--- src/rtl/dic_pkg.sv ---
// Shared definitions for the digital-clock UART command sequencer.
// Latency: none (constants, types and a pure function only).
// Backpressure: not applicable.
package dic_pkg;

    // ASCII codes the sequencer reacts to (letters in upper case).
    localparam logic [7:0] ASCII_CR  = 8'h0D;
    localparam logic [7:0] ASCII_ESC = 8'h1B;
    localparam logic [7:0] ASCII_S   = 8'h53;
    localparam logic [7:0] ASCII_A   = 8'h41;
    localparam logic [7:0] ASCII_N   = 8'h4E;
    localparam logic [7:0] ASCII_AT  = 8'h40;
    localparam logic [7:0] ASCII_0   = 8'h30;

    // Clearing this bit folds a lower-case letter onto its upper-case code.
    localparam logic [7:0] CASE_BIT  = 8'h20;

    typedef enum logic [2:0] {
        ST_IDLE,
        ST_SET_T,
        ST_SEL_A,
        ST_SET_A,
        ST_WAIT_CR,
        ST_SEL_E
    } state_t;

    // Character classes; le5 qualifies digit (digit value 0..5).
    typedef struct packed {
        logic cr;
        logic esc;
        logic s;
        logic a;
        logic n;
        logic at;
        logic digit;
        logic le5;
    } key_t;

    function automatic logic is_digit(input logic [7:0] c);
        return (c >= ASCII_0) && (c <= ASCII_0 + 8'd9);
    endfunction

endpackage

--- src/rtl/dic_key_class.sv ---
// Purpose: combinational classifier of one received ASCII character.
// Latency: 0 cycles (pure combinational). Backpressure: none.
// Ports: rx_data (character in), key (class flags), value (digit value, low nibble).
module dic_key_class
    import dic_pkg::*;
(
    input  logic [7:0] rx_data,
    output key_t       key,
    output logic [3:0] value
);

    logic [7:0] upper;

    always_comb begin
        // Only used for letter matches; folding never aliases CR/ESC/'@'/digits
        // onto a letter because those are compared on the raw code.
        upper     = rx_data & ~CASE_BIT;
        value     = rx_data[3:0];
        key       = '0;
        key.cr    = (rx_data == ASCII_CR);
        key.esc   = (rx_data == ASCII_ESC);
        key.at    = (rx_data == ASCII_AT);
        key.s     = (upper == ASCII_S);
        key.a     = (upper == ASCII_A);
        key.n     = (upper == ASCII_N);
        key.digit = is_digit(rx_data);
        key.le5   = is_digit(rx_data) && (rx_data[3:0] <= 4'd5);
    end

endmodule

--- src/rtl/dic_cmd_seq.sv ---
// Purpose: UART command sequencer for the digital clock: time set, alarm
//   program and alarm-enable toggle commands, feeding the counter datapath.
// Latency: err / ld_time / ld_alarm appear 1 cycle after the rx_data_rdy cycle.
// Backpressure: none; one character per cycle is accepted back to back.
// Ports: clk, rst (async active-low); rx_data_rdy/rx_data from the UART rx;
//   run, entry_active, dig_ptr, digits, ld_time, ld_alarm, alm_sel,
//   alarm_ena, led_sel, err towards the counters and display.
module dic_cmd_seq
    import dic_pkg::*;
#(
    parameter  int NDIG = 4,
    parameter  int NALM = 2,
    localparam int SELW = (NALM > 1) ? $clog2(NALM) : 1,
    localparam int PTRW = ($clog2(NDIG + 1) > 1) ? $clog2(NDIG + 1) : 1
) (
    input  logic              clk,
    input  logic              rst,
    input  logic              rx_data_rdy,
    input  logic [7:0]        rx_data,
    output logic              run,
    output logic              entry_active,
    output logic [PTRW-1:0]   dig_ptr,
    output logic [4*NDIG-1:0] digits,
    output logic              ld_time,
    output logic              ld_alarm,
    output logic [SELW-1:0]   alm_sel,
    output logic [NALM-1:0]   alarm_ena,
    output logic              led_sel,
    output logic              err
);

    key_t              key;
    logic [3:0]        value;

    state_t            state, state_n;
    logic              is_time, is_time_n;
    logic [4*NDIG-1:0] digits_n;
    logic [PTRW-1:0]   ptr_n;
    logic [SELW-1:0]   sel_n;
    logic [NALM-1:0]   ena_n;
    logic              led_n, run_n, ld_time_n, ld_alarm_n, err_n;
    logic              slot_ok, digit_ok;

    dic_key_class u_key (
        .rx_data (rx_data),
        .key     (key),
        .value   (value)
    );

    assign entry_active = (state == ST_SET_T) || (state == ST_SET_A) ||
                          (state == ST_WAIT_CR);

    // Slot digit must address an existing alarm.
    assign slot_ok  = key.digit && ({28'd0, value} < 32'(NALM));
    // Even positions are tens of minutes/seconds/hours: capped at 5.
    assign digit_ok = key.digit && (dig_ptr[0] || key.le5);

    always_comb begin
        state_n    = state;
        is_time_n  = is_time;
        digits_n   = digits;
        ptr_n      = dig_ptr;
        sel_n      = alm_sel;
        ena_n      = alarm_ena;
        led_n      = led_sel;
        run_n      = run;
        ld_time_n  = 1'b0;
        ld_alarm_n = 1'b0;
        err_n      = 1'b0;

        if (rx_data_rdy) begin
            if ((state != ST_IDLE) && key.esc) begin
                // Silent abort: nothing loaded, clock resumes.
                state_n = ST_IDLE;
                run_n   = 1'b1;
            end else begin
                case (state)
                    ST_IDLE: begin
                        if (key.s) begin
                            state_n   = ST_SET_T;
                            is_time_n = 1'b1;
                            run_n     = 1'b0;
                            digits_n  = '0;
                            ptr_n     = '0;
                        end else if (key.a) begin
                            state_n = ST_SEL_A;
                        end else if (key.at) begin
                            state_n = ST_SEL_E;
                        end else if (key.n) begin
                            led_n = ~led_sel;
                        end else if (!key.cr) begin
                            err_n = 1'b1;
                        end
                    end
                    ST_SEL_A: begin
                        if (slot_ok) begin
                            state_n   = ST_SET_A;
                            is_time_n = 1'b0;
                            sel_n     = value[SELW-1:0];
                            digits_n  = '0;
                            ptr_n     = '0;
                        end else begin
                            state_n = ST_IDLE;
                            err_n   = 1'b1;
                        end
                    end
                    ST_SEL_E: begin
                        state_n = ST_IDLE;
                        if (slot_ok) begin
                            for (int i = 0; i < NALM; i++) begin
                                if (value == 4'(i)) begin
                                    ena_n[i] = ~alarm_ena[i];
                                end
                            end
                        end else begin
                            err_n = 1'b1;
                        end
                    end
                    ST_SET_T, ST_SET_A: begin
                        if (key.cr) begin
                            state_n = ST_IDLE;
                            run_n   = 1'b1;
                            err_n   = 1'b1;
                        end else if (digit_ok) begin
                            for (int i = 0; i < NDIG; i++) begin
                                if (dig_ptr == PTRW'(i)) begin
                                    digits_n[4*(NDIG-1-i) +: 4] = value;
                                end
                            end
                            ptr_n = dig_ptr + 1'b1;
                            if (ptr_n == PTRW'(NDIG)) begin
                                state_n = ST_WAIT_CR;
                            end
                        end else begin
                            err_n = 1'b1;
                        end
                    end
                    ST_WAIT_CR: begin
                        if (key.cr) begin
                            state_n    = ST_IDLE;
                            run_n      = 1'b1;
                            ld_time_n  = is_time;
                            ld_alarm_n = ~is_time;
                        end else begin
                            err_n = 1'b1;
                        end
                    end
                    default: begin
                        state_n = ST_IDLE;
                        run_n   = 1'b1;
                    end
                endcase
            end
        end
    end

    always_ff @(posedge clk or negedge rst) begin
        if (!rst) begin
            state     <= ST_IDLE;
            is_time   <= 1'b0;
            digits    <= '0;
            dig_ptr   <= '0;
            alm_sel   <= '0;
            alarm_ena <= '0;
            led_sel   <= 1'b0;
            run       <= 1'b1;
            ld_time   <= 1'b0;
            ld_alarm  <= 1'b0;
            err       <= 1'b0;
        end else begin
            state     <= state_n;
            is_time   <= is_time_n;
            digits    <= digits_n;
            dig_ptr   <= ptr_n;
            alm_sel   <= sel_n;
            alarm_ena <= ena_n;
            led_sel   <= led_n;
            run       <= run_n;
            ld_time   <= ld_time_n;
            ld_alarm  <= ld_alarm_n;
            err       <= err_n;
        end
    end

endmodule

--- config.mk ---
export PLATFORM = asap7
export DESIGN_NAME = dic_cmd_seq
export DESIGN_NICKNAME = d
export VERILOG_FILES = /design/src/rtl/dic_pkg.sv /design/src/rtl/dic_key_class.sv /design/src/rtl/dic_cmd_seq.sv
export SDC_FILE = /design/constraint.sdc
export NUM_CORES = 1
export LEC_CHECK = 0
export ABC_AREA = 1
export BUFFER_PORTS_ARGS = -buffer_cell BUFx2_ASAP7_75t_R
export CAP_MARGIN = 40
export CORE_ASPECT_RATIO = 1.5
export CORE_MARGIN = 1
export CORE_UTILIZATION = 40
export CORNER = BC
export DETAILED_ROUTE_END_ITERATION = 10
export GPL_TIMING_DRIVEN = 0
export PLACE_DENSITY = 0.7
export SKIP_CTS_REPAIR_TIMING = 1
export SYNTH_ARGS = -nofsm -noshare
export SYNTH_HDL_FRONTEND = slang
export SYNTH_SLANG_ARGS = --single-unit
export TNS_END_PERCENT = 20
--- constraint.sdc ---
# times in ps, capacitances in fF
create_clock -name clk -period 250 [get_ports clk]
set_input_delay 25 -clock clk [delete_from_list [all_inputs] [get_ports clk]]
set_output_delay 25 -clock clk [all_outputs]
set_load 3 [all_outputs]
--- asap7_excerpts/config.mk ---
# From asap7/config.mk (excerpt)
# A value set with ?= is a default, which the design's own settings replace.
export DONT_USE_CELLS          = *x1p*_ASAP7* *xp*_ASAP7*
export DONT_USE_CELLS          += SDF* ICG*
export MIN_ROUTING_LAYER       ?= M2
export MIN_CLK_ROUTING_LAYER   ?= M4
export MAX_ROUTING_LAYER       ?= M7
--- asap7_excerpts/tech.lef ---
# From asap7/lef/asap7_tech_1x_201209.lef (excerpt)
LAYER M2
  TYPE ROUTING ;
  DIRECTION HORIZONTAL ;
  WIDTH 0.018 ;
  PITCH 0.045 0.036 ;
END M2
LAYER M3
  TYPE ROUTING ;
  DIRECTION VERTICAL ;
  PITCH 0.036 ;
  WIDTH 0.018 ;
END M3
LAYER M4
  TYPE ROUTING ;
  DIRECTION HORIZONTAL ;
  PITCH 0.048 ;
  WIDTH 0.024 ;
END M4
LAYER M5
  TYPE ROUTING ;
  DIRECTION VERTICAL ;
  PITCH 0.048 ;
  WIDTH 0.024 ;
END M5
LAYER M6
  TYPE ROUTING ;
  DIRECTION HORIZONTAL ;
  PITCH 0.064 ;
  WIDTH 0.032 ;
END M6
LAYER M7
  TYPE ROUTING ;
  DIRECTION VERTICAL ;
  PITCH 0.064 ;
  WIDTH 0.032 ;
  TYPE ROUTING ;
  DIRECTION VERTICAL ;
END M7
# From asap7/lef/asap7sc7p5t_28_R_1x_220121a.lef (excerpt)
SITE asap7sc7p5t
  CLASS CORE ;
  SIZE 0.054 BY 0.270 ;
END asap7sc7p5t
--- asap7_excerpts/setRC.tcl ---
# From asap7/setRC.tcl (excerpt)
# Resistance in kohm and capacitance in fF, per um of wire. Final timing uses extracted values instead.
set_layer_rc -layer M2 -resistance 4.62311E-02 -capacitance 1.84542E-01
set_layer_rc -layer M3 -resistance 3.63251E-02 -capacitance 1.53955E-01
set_layer_rc -layer M4 -resistance 2.03083E-02 -capacitance 1.89434E-01
set_layer_rc -layer M5 -resistance 1.93005E-02 -capacitance 1.71593E-01
set_layer_rc -layer M6 -resistance 1.18619E-02 -capacitance 1.76146E-01
set_layer_rc -layer M7 -resistance 1.25311E-02 -capacitance 1.47030E-01
set_wire_rc -signal -resistance 3.23151E-02 -capacitance 1.73323E-01
set_wire_rc -clock -resistance 5.13971E-02 -capacitance 1.44549E-01
--- asap7_excerpts/cells.lib ---
/* Excerpt of the cell library that the flow read, with its values unchanged. It holds, for a
   selection of cell families, the type with the most total area after synthesis. It also covers
   part of the worst setup path after synthesis. Delay tables are given for some arcs of that path,
   cut to the rows and columns near its slews and loads. The other tables are samples, cut to their
   first index points. Units and nominal conditions, the same in each file, are given once. Other
   cells, attributes and tables are omitted. */
/* asap7/lib/NLDM/asap7sc7p5t_INVBUF_RVT_FF_nldm_220122.lib.gz */
library (asap7sc7p5t_INVBUF_RVT_FF_nldm_211120) {
  delay_model : table_lookup;
  capacitive_load_unit (1,ff);
  leakage_power_unit : "1pW";
  time_unit : "1ps";
  voltage_unit : "1V";
  nom_temperature : 0;
  nom_voltage : 0.77;
  operating_conditions (PVT_0P77V_0C) {
    process : 1;
    temperature : 0;
    voltage : 0.77;
  }
  lu_table_template (delay_template_7x7_x1) {
    variable_1 : input_net_transition;
    variable_2 : total_output_net_capacitance;
  }
  cell (INVx1_ASAP7_75t_R) {
    area : 0.04374;
    pin (Y) {
      direction : output;
      function : "!A";
      max_capacitance : 46.08;
      timing () {
        related_pin : "A";
        timing_sense : negative_unate;
        timing_type : combinational;
        cell_fall (delay_template_7x7_x1) {
          index_1 ("20, 40, 80");
          index_2 ("2.88, 5.76");
          values ( \
            "14.3589, 21.2492", \
            "18.6943, 27.2499", \
            "24.021, 35.6269" \
          );
        }
      }
    }
    pin (A) {
      direction : input;
      capacitance : 0.683716;
    }
  }
}
/* asap7/lib/NLDM/asap7sc7p5t_OA_RVT_FF_nldm_211120.lib.gz */
library (asap7sc7p5t_OA_RVT_FF_nldm_211120) {
  power_lut_template (power_template_7x7_x1) {
    variable_1 : input_transition_time;
    variable_2 : total_output_net_capacitance;
  }
  cell (OAI21x1_ASAP7_75t_R) {
    area : 0.11664;
    leakage_power () {
      value : 91.5746;
    }
    pin (Y) {
      direction : output;
      function : "(!A1 * !A2) + (!B)";
      max_capacitance : 46.08;
      internal_power () {
        related_pin : "B";
        when : "(!A1 * A2)";
        rise_power (power_template_7x7_x1) {
          index_1 ("5, 10, 20");
          index_2 ("0.72, 1.44");
          values ( \
            "0.448331, 0.457", \
            "0.437945, 0.443176", \
            "0.438069, 0.442039" \
          );
        }
      }
    }
    pin (A1) {
      direction : input;
      capacitance : 1.23921;
    }
    pin (A2) {
      direction : input;
      capacitance : 1.07892;
    }
    pin (B) {
      direction : input;
      capacitance : 1.37889;
    }
  }
}
/* asap7/lib/NLDM/asap7sc7p5t_SIMPLE_RVT_FF_nldm_211120.lib.gz */
library (asap7sc7p5t_SIMPLE_RVT_FF_nldm_250407) {
  lu_table_template (delay_template_7x7) {
    variable_1 : input_net_transition;
    variable_2 : total_output_net_capacitance;
  }
  cell (NAND2x1_ASAP7_75t_R) {
    area : 0.08748;
    cell_leakage_power : 73.0228;
    leakage_power () {
      value : 73.0228;
    }
    pin (Y) {
      direction : output;
      function : "(!A) + (!B)";
      max_capacitance : 46.08;
    }
    pin (A) {
      direction : input;
      capacitance : 1.07898;
    }
    pin (B) {
      direction : input;
      capacitance : 1.08055;
    }
  }
  cell (NAND2x2_ASAP7_75t_R) {
    area : 0.1458;
    pin (Y) {
      direction : output;
      function : "(!A) + (!B)";
      max_capacitance : 92.16;
      timing () {
        related_pin : "A";
        timing_sense : negative_unate;
        timing_type : combinational;
        cell_rise (delay_template_7x7) {
          index_1 ("10, 20");
          index_2 ("1.44, 2.88");
          values ( \
            "9.34862, 11.3785", \
            "12.2252, 14.6549" \
          );
        }
      }
    }
    pin (A) {
      direction : input;
      capacitance : 2.09909;
    }
    pin (B) {
      direction : input;
      capacitance : 2.22176;
    }
  }
  cell (NOR2x2_ASAP7_75t_R) {
    area : 0.1458;
    pin (Y) {
      direction : output;
      function : "(!A * !B)";
      max_capacitance : 92.16;
      timing () {
        related_pin : "A";
        timing_sense : negative_unate;
        timing_type : combinational;
        cell_rise (delay_template_7x7) {
          index_1 ("10, 20, 40");
          index_2 ("1.44, 2.88");
          values ( \
            "8.0315, 10.0268", \
            "9.58337, 11.9701", \
            "11.6661, 14.6001" \
          );
        }
      }
    }
    pin (A) {
      direction : input;
      capacitance : 2.10831;
    }
    pin (B) {
      direction : input;
      capacitance : 2.22658;
    }
  }
}
/* asap7/lib/NLDM/asap7sc7p5t_SEQ_RVT_FF_nldm_220123.lib */
library (asap7sc7p5t_SEQ_RVT_FF_nldm_220123) {
  lu_table_template (delay_template_7x7) {
    variable_1 : input_net_transition;
    variable_2 : total_output_net_capacitance;
  }
  power_lut_template (passive_power_template_7x1) {
    variable_1 : input_transition_time;
  }
  cell (DFFASRHQNx1_ASAP7_75t_R) {
    area : 0.37908;
    leakage_power () {
      value : 190.671;
    }
    pin (QN) {
      direction : output;
      function : "IQN";
      max_capacitance : 46.08;
      timing () {
        related_pin : "CLK";
        timing_sense : non_unate;
        timing_type : rising_edge;
        cell_rise (delay_template_7x7) {
          index_1 ("5, 10, 20");
          index_2 ("1.44, 2.88, 5.76");
          values ( \
            "40.4758, 46.3054, 55.9834", \
            "42.001, 47.8334, 57.5094", \
            "44.7092, 50.5411, 60.2201" \
          );
        }
      }
    }
    pin (CLK) {
      direction : input;
      capacitance : 0.503152;
      internal_power () {
        when : "(!D * !RESETN * !SETN * !QN)";
        rise_power (passive_power_template_7x1) {
          index_1 ("5, 10");
          values ( \
            "0.3345, 0.32966" \
          );
        }
      }
    }
    pin (D) {
      direction : input;
      capacitance : 0.623429;
    }
    pin (RESETN) {
      direction : input;
      capacitance : 0.802909;
    }
    pin (SETN) {
      direction : input;
      capacitance : 1.16446;
    }
    ff (IQN,IQNN) {
      clear : "!SETN";
      clocked_on : "CLK";
      next_state : "!D";
      preset : "!RESETN";
    }
  }
}
# Word level (Yosys, flattened, before mapping)
# Cells that the tools add are included.
# classes
order_cmp,4
muxes,50
n_reduce_logical,29
n_eq_ne,31
bitwise_logic,8
addsub,1
# op_table
op,count
2-to-1 mux 16 bit,4
case mux 16 bit (3 select lines),1
2-to-1 mux 3 bit,12
AND reduction 8 bit,4
2-to-1 mux 1 bit,23
equality test 7 x 6 -> 1 bit (second input constant),3
AND reduction 5 bit,4
2-to-1 mux 4 bit,4
inequality test 2 bit (second input constant),8
AND reduction 7 bit,2
equality test 3 x 2 -> 1 bit (second input constant),4
case mux 3 bit (4 select lines),1
equality test 3 bit (second input constant),3
case mux 3 bit (3 select lines),1
equality test 8 x 4 -> 1 bit (second input constant),1
equality test 8 x 5 -> 1 bit (second input constant),1
equality test 8 x 7 -> 1 bit (second input constant),1
greater-or-equal comparator 8 x 6 -> 1 bit (second input constant),1
<= comparator 8 x 6 -> 1 bit (second input constant),1
inequality test 4 bit (second input constant),2
NOT 1 bit,8
AND reduction 4 bit,2
equality test 3 x 1 -> 1 bit (second input constant),2
logical NOT 3 bit,2
20 further kinds,28
# totals
elab_cells,138
regBits,31
input_bits,11

# Logic depth before layout (Yosys ltp)
# depth
ltp_word,10
mapped_depth,10

# Modules after synthesis
# From an unflattened synthesis, not the netlist that was laid out.
# hier_totals
hier_cells,280
area_unflattened_um2,35.575
# by_module_without_submodules
mod,area_each_um2,cells_per_inst,n_inst,seq_area_each_um2
dic_cmd_seq,31.639,237,1,11.751
dic_key_class,3.937,43,1,0.000

# Worst setup path after synthesis
# OpenSTA, ideal clock, no wires.
# synth_path
path_type,register -> register
start,register state[1]
end,register digits[10]
synth_period_minus_slack_ps,215.6
arrival_time_ps,200.6
path_stages_with_launch,10
path_buffers,1
setup_slack_ps,34.4
path_cell_list,DFFASRHQNx1 -> INVx1 -> NOR2x2 -> OAI21x1 -> NAND2x2 -> NOR2x2 -> NAND2x2 -> BUFx12f -> OAI21x1 -> NAND2x2
# synth_via
elab_chain_len,4
# synth_lines
item,line,source
from (decl),dic_cmd_seq.sv:35,"state_t state, state_n;"
from (signal assigned),dic_cmd_seq.sv:171,state <= state_n;
equality test 3 x 1 -> 1 bit (tied with other cells),dic_cmd_seq.sv:77,case (state)
OR reduction 2 bit or logical AND 1 bit (tied branches),"dic_cmd_seq.sv:77, dic_cmd_seq.sv:72",
inequality test 2 bit (no source line) (tied with other cells),-,
AND reduction 8 bit (no source line),-,
to (signal assigned),dic_cmd_seq.sv:173,digits <= digits_n;
to (decl),dic_cmd_seq.sv:23,"output logic [4*NDIG-1:0] digits,"
# Several ways; a longest one is shown, not always the timed one.
# A chain may end at the register's enable or synchronous reset.

# Final worst setup path
# layout_path
start,register state[0]
end,output port entry_active
# layout_via
elab_chain_len,3
# layout_lines
item,line,source
equality test 3 x 1 -> 1 bit or equality test 3 x 2 -> 1 bit (tied branches),dic_cmd_seq.sv:50,assign entry_active = (state == ST_SET_T) || (state == ST_SET_A) ||
logical OR 1 bit,dic_cmd_seq.sv:50,
logical OR 1 bit *,dic_cmd_seq.sv:50,
to (decl),dic_cmd_seq.sv:21,"output logic entry_active,"
# Every way passes the cells marked *; elsewhere a longest branch is shown, timed or not.

# The excerpt's cells in the synthesized netlist
# synth_cells_by_type
cell_type,count,total_area_um2
DFFASRHQNx1,31,11.751
OAI21x1,34,3.966
NAND2x1,45,3.937
INVx1,54,2.362
NAND2x2,16,2.333
NOR2x2,6,0.875
types not in the excerpt (20),111,13.122
all cells,297,38.345

# Worst setup path after synthesis, arc by arc
# OpenSTA, ideal clock, no wires.
# synth_path_start
path_type,register -> register
launch_clock_arrival_ps,0.0
# synth_path_arcs
cell_type,arc,edge_in_out,input_slew_ps,load_cap_fF,cell_delay_ps,out_arrival_ps
DFFASRHQNx1,CLK -> QN,rise -> rise,0.0,3.76,47.7,47.7
INVx1,A -> Y,rise -> fall,32.5,4.75,22.2,70.0
NOR2x2,A -> Y,fall -> rise,29.4,2.43,12.4,82.3
OAI21x1,B -> Y,rise -> fall,14.0,3.32,14.4,96.7
NAND2x2,B -> Y,fall -> rise,20.3,6.37,18.3,115.1
NOR2x2,B -> Y,rise -> fall,24.0,6.23,17.2,132.3
NAND2x2,B -> Y,fall -> rise,22.7,12.30,27.2,159.5
BUFx12f,A -> Y,rise -> rise,42.7,9.84,20.8,180.3
OAI21x1,A2 -> Y,rise -> fall,10.4,2.04,9.9,190.2
NAND2x2,A -> Y,fall -> rise,18.3,0.62,10.4,200.6
# synth_path_end
arrival_time_ps,200.6
required_ps,235.0
setup_slack_ps,34.4

==> run metrics <==
Internal Power=0.554 mW; xor/xnor share of the synthesized area=0.0167; root buffer cell=BUFx4; type of element capturing the critical path=primary output; switching share of total power=0.530; Seq pwr share=0.214; synth-to-layout area growth=19.4%; Critical R2R Capture=digits[10]; Critical path buffers and inverters=4; synthesized cell area=38.3 um^2; worst-path maximum fanout=9; max_slew headroom=0.657; syn avg cell area=0.129 um^2; worst min path class=in -> async; Critical Path RT=225 ps; fmax=4220 MHz; compound-gate portion of the synthesized area=0.151; Max-Cap Viols=0; crit start category=flip-flop; Inserted Clock Buffers=5; maximum vdd drop=4340 uV; Leak=23.3 nW; num ports=39; status=finished clean; clk_skew=2.36 ps; antenna-violating nets left=0; drt drc=0; number of global-route vias before repair=2,472; switching pwr=0.625 mW; Yosys warnings=1; clock power share=0.127; logic gate share of total power=0.660; commonest non-fill, non-tap cell in the layout=INVx1; drt first pass iters=2; final setup fails=0; sequential share of the synthesized area=0.306; DP Wirelength=579 um; final hold vios=0; Mapped Cells=297; FF-to-FF path depth=9; Skew-Pair Late Insertion Delay=40 ps; die footprint=140 um^2; slowest cell on the critical path=DFFASRHQNx1; overall die width=9.99 um; Via density=5.55; Die H=14.0 um; Core ar.=94.3 um^2; Critical Path Max Stage Delay=61 ps; Placed Cells=450; CTS tree=done; clk slew on worst S/H paths=14 ps; Netlist cell types=26; RR Startpoint=state[1]; routed len/inst=1.46 um; WL M3=379 um; DR WL M4=35 um; highest-count cells in the layout ignoring fill and taps=INVx1 (54), NAND2x1 (45), BUFx2 (37); WHS=5.83 ps; number of port buffers=35; crit path cell chain=INVx2 -> NAND2x2 -> INVx2 -> NOR2x1 -> INVx1 -> BUFx2; final worst path period need=237 ps; global route overflow=0; flops & latches, synth=31; row count=44; wl on M2=231 um; first-pass GRT wire length=1130 um; largest delay contributor family on the critical path=buffers and inverters; nets=381; Reg2Reg Setup Slack=13 ps; simple-gate share of the synthesized area=0.429; share of cells above drive strength 1=0.261; Overall Power=1.18 mW; post-route insts no fill=459; Top Layer Used=M5; Worst-Margin Slew=110 ps; adder-cell share of the synthesized area=0; largest family of logic cells by synthesized area=simple AND/OR/NAND/NOR gates; CTS Buffer Depth=2; Cell Pwr Density=25,800 mW/mm^2; Critical Path Most Common Cell=INVx2; Starting Density=0.407; H-tree levels=2; largest net degree at the start of global routing=32; number of antenna diodes=0; Slew Viols, Final=0; setup total negative slack=0 ps; clk sink count=31; Final Cycle Share=0.948; Total GRT Usage=0.0628; Initial DRC Count=46; RSZ-0062 raised after global routing=no; GP Congestion=0.518; CP arrival=212 ps; Post-Route WL=671 um; critical setup path kind=reg -> out; via count=2,546
logic make-up (layout without fill, tap and decap cells):
kind of cell | Yosys count | after routing
buffers and inverters | 66 | 110
and+or+nand+nor | 144 | 144
DFF | 31 | 31
xor gates and xnor gates | 4 | 4
AOI/OAI and AO/OA | 51 | 51
other | 1 | 31
worst max-delay path by stage:
stage | cells past startpoint | slack [ps] | from | end
after floorplan | 9 | 34 | state[1] | digits[10]
after global placement | 9 | 19 | state[1] | digits[10]
after detailed placement | 9 | 18 | state[1] | digits[9]
after CTS | 6 | 14 | state[0] | entry_active
after global routing | 9 | 5 | state[1] | digits[2]
final | 6 | 13 | state[0] | entry_active
sequential cells by signal (all words and copies together) (netlist names):
register   flops
digits        16
state          3
err            1
ld_time        1
dig_ptr        3
ld_alarm       1
is_time        1
run            1
alm_sel        1
alarm_ena      2
led_sel        1
per-layer routing:
metal / vias up / track usage
M5: 0 / 0.0251
M6: 0 / 0
M1: 1035 / -
M2: 1413 / 0.121
M4: 22 / 0.0135
M3: 76 / 0.142
M7: - / 0
synthesized netlist by cell type, drive strengths merged:
cell type	count	area, um^2
OR2	1	0.0875
OR3	1	0.0875
NOR3	8	1.55
AO21	2	0.175
XOR2	4	0.642
OR4	3	0.306
AND4	2	0.204
AND3	6	0.525
NAND2	61	6.27
INV	59	2.65
NOR2	36	3.50
NAND3	22	3.53
DFFASRHQN	31	11.8
AND2	4	0.408
TIEHI	1	0.0437
BUF	7	1.02
OAI21	34	3.97
AOI21	7	0.816
OA21	8	0.816
power by group through the flow:
stage / clock network (mW) / registers [mW] / logic, mW
2_1_floorplan: 0 / 0.253 / 0.658
3_3_place_gp: 0 / 0.255 / 0.775
3_5_place_dp: 0 / 0.256 / 0.782
4_1_cts: 0.152 / 0.253 / 0.782
5_1_grt: 0.158 / 0.255 / 0.813
6_report: 0.149 / 0.252 / 0.778
cell type report:
type / count / area [um^2]
buffer: 7 / 1.02
clock buffer: 8 / 0.933
fill: 549 / 48.5
inverter: 59 / 2.65
multi-input combinational: 199 / 22.9
sequential: 31 / 11.8
tap: 88 / 2.57
tie: 31 / 1.36
timing repair buffer: 36 / 2.62
per-stage QoR:
step | instance area [um^2] | utilization | setup WS (ps)
finish | 45.8 | 0.485 | 13.0
global route | 45.8 | 0.485 | 4.87
CTS | 45.7 | 0.485 | 13.7
detailed placement | 44.8 | 0.475 | 17.6
global placement | 44.8 | 0.475 | 18.6
floorplan | 39.7 | - | 34.4
Note: power is estimated with default switching activity, not from simulation.
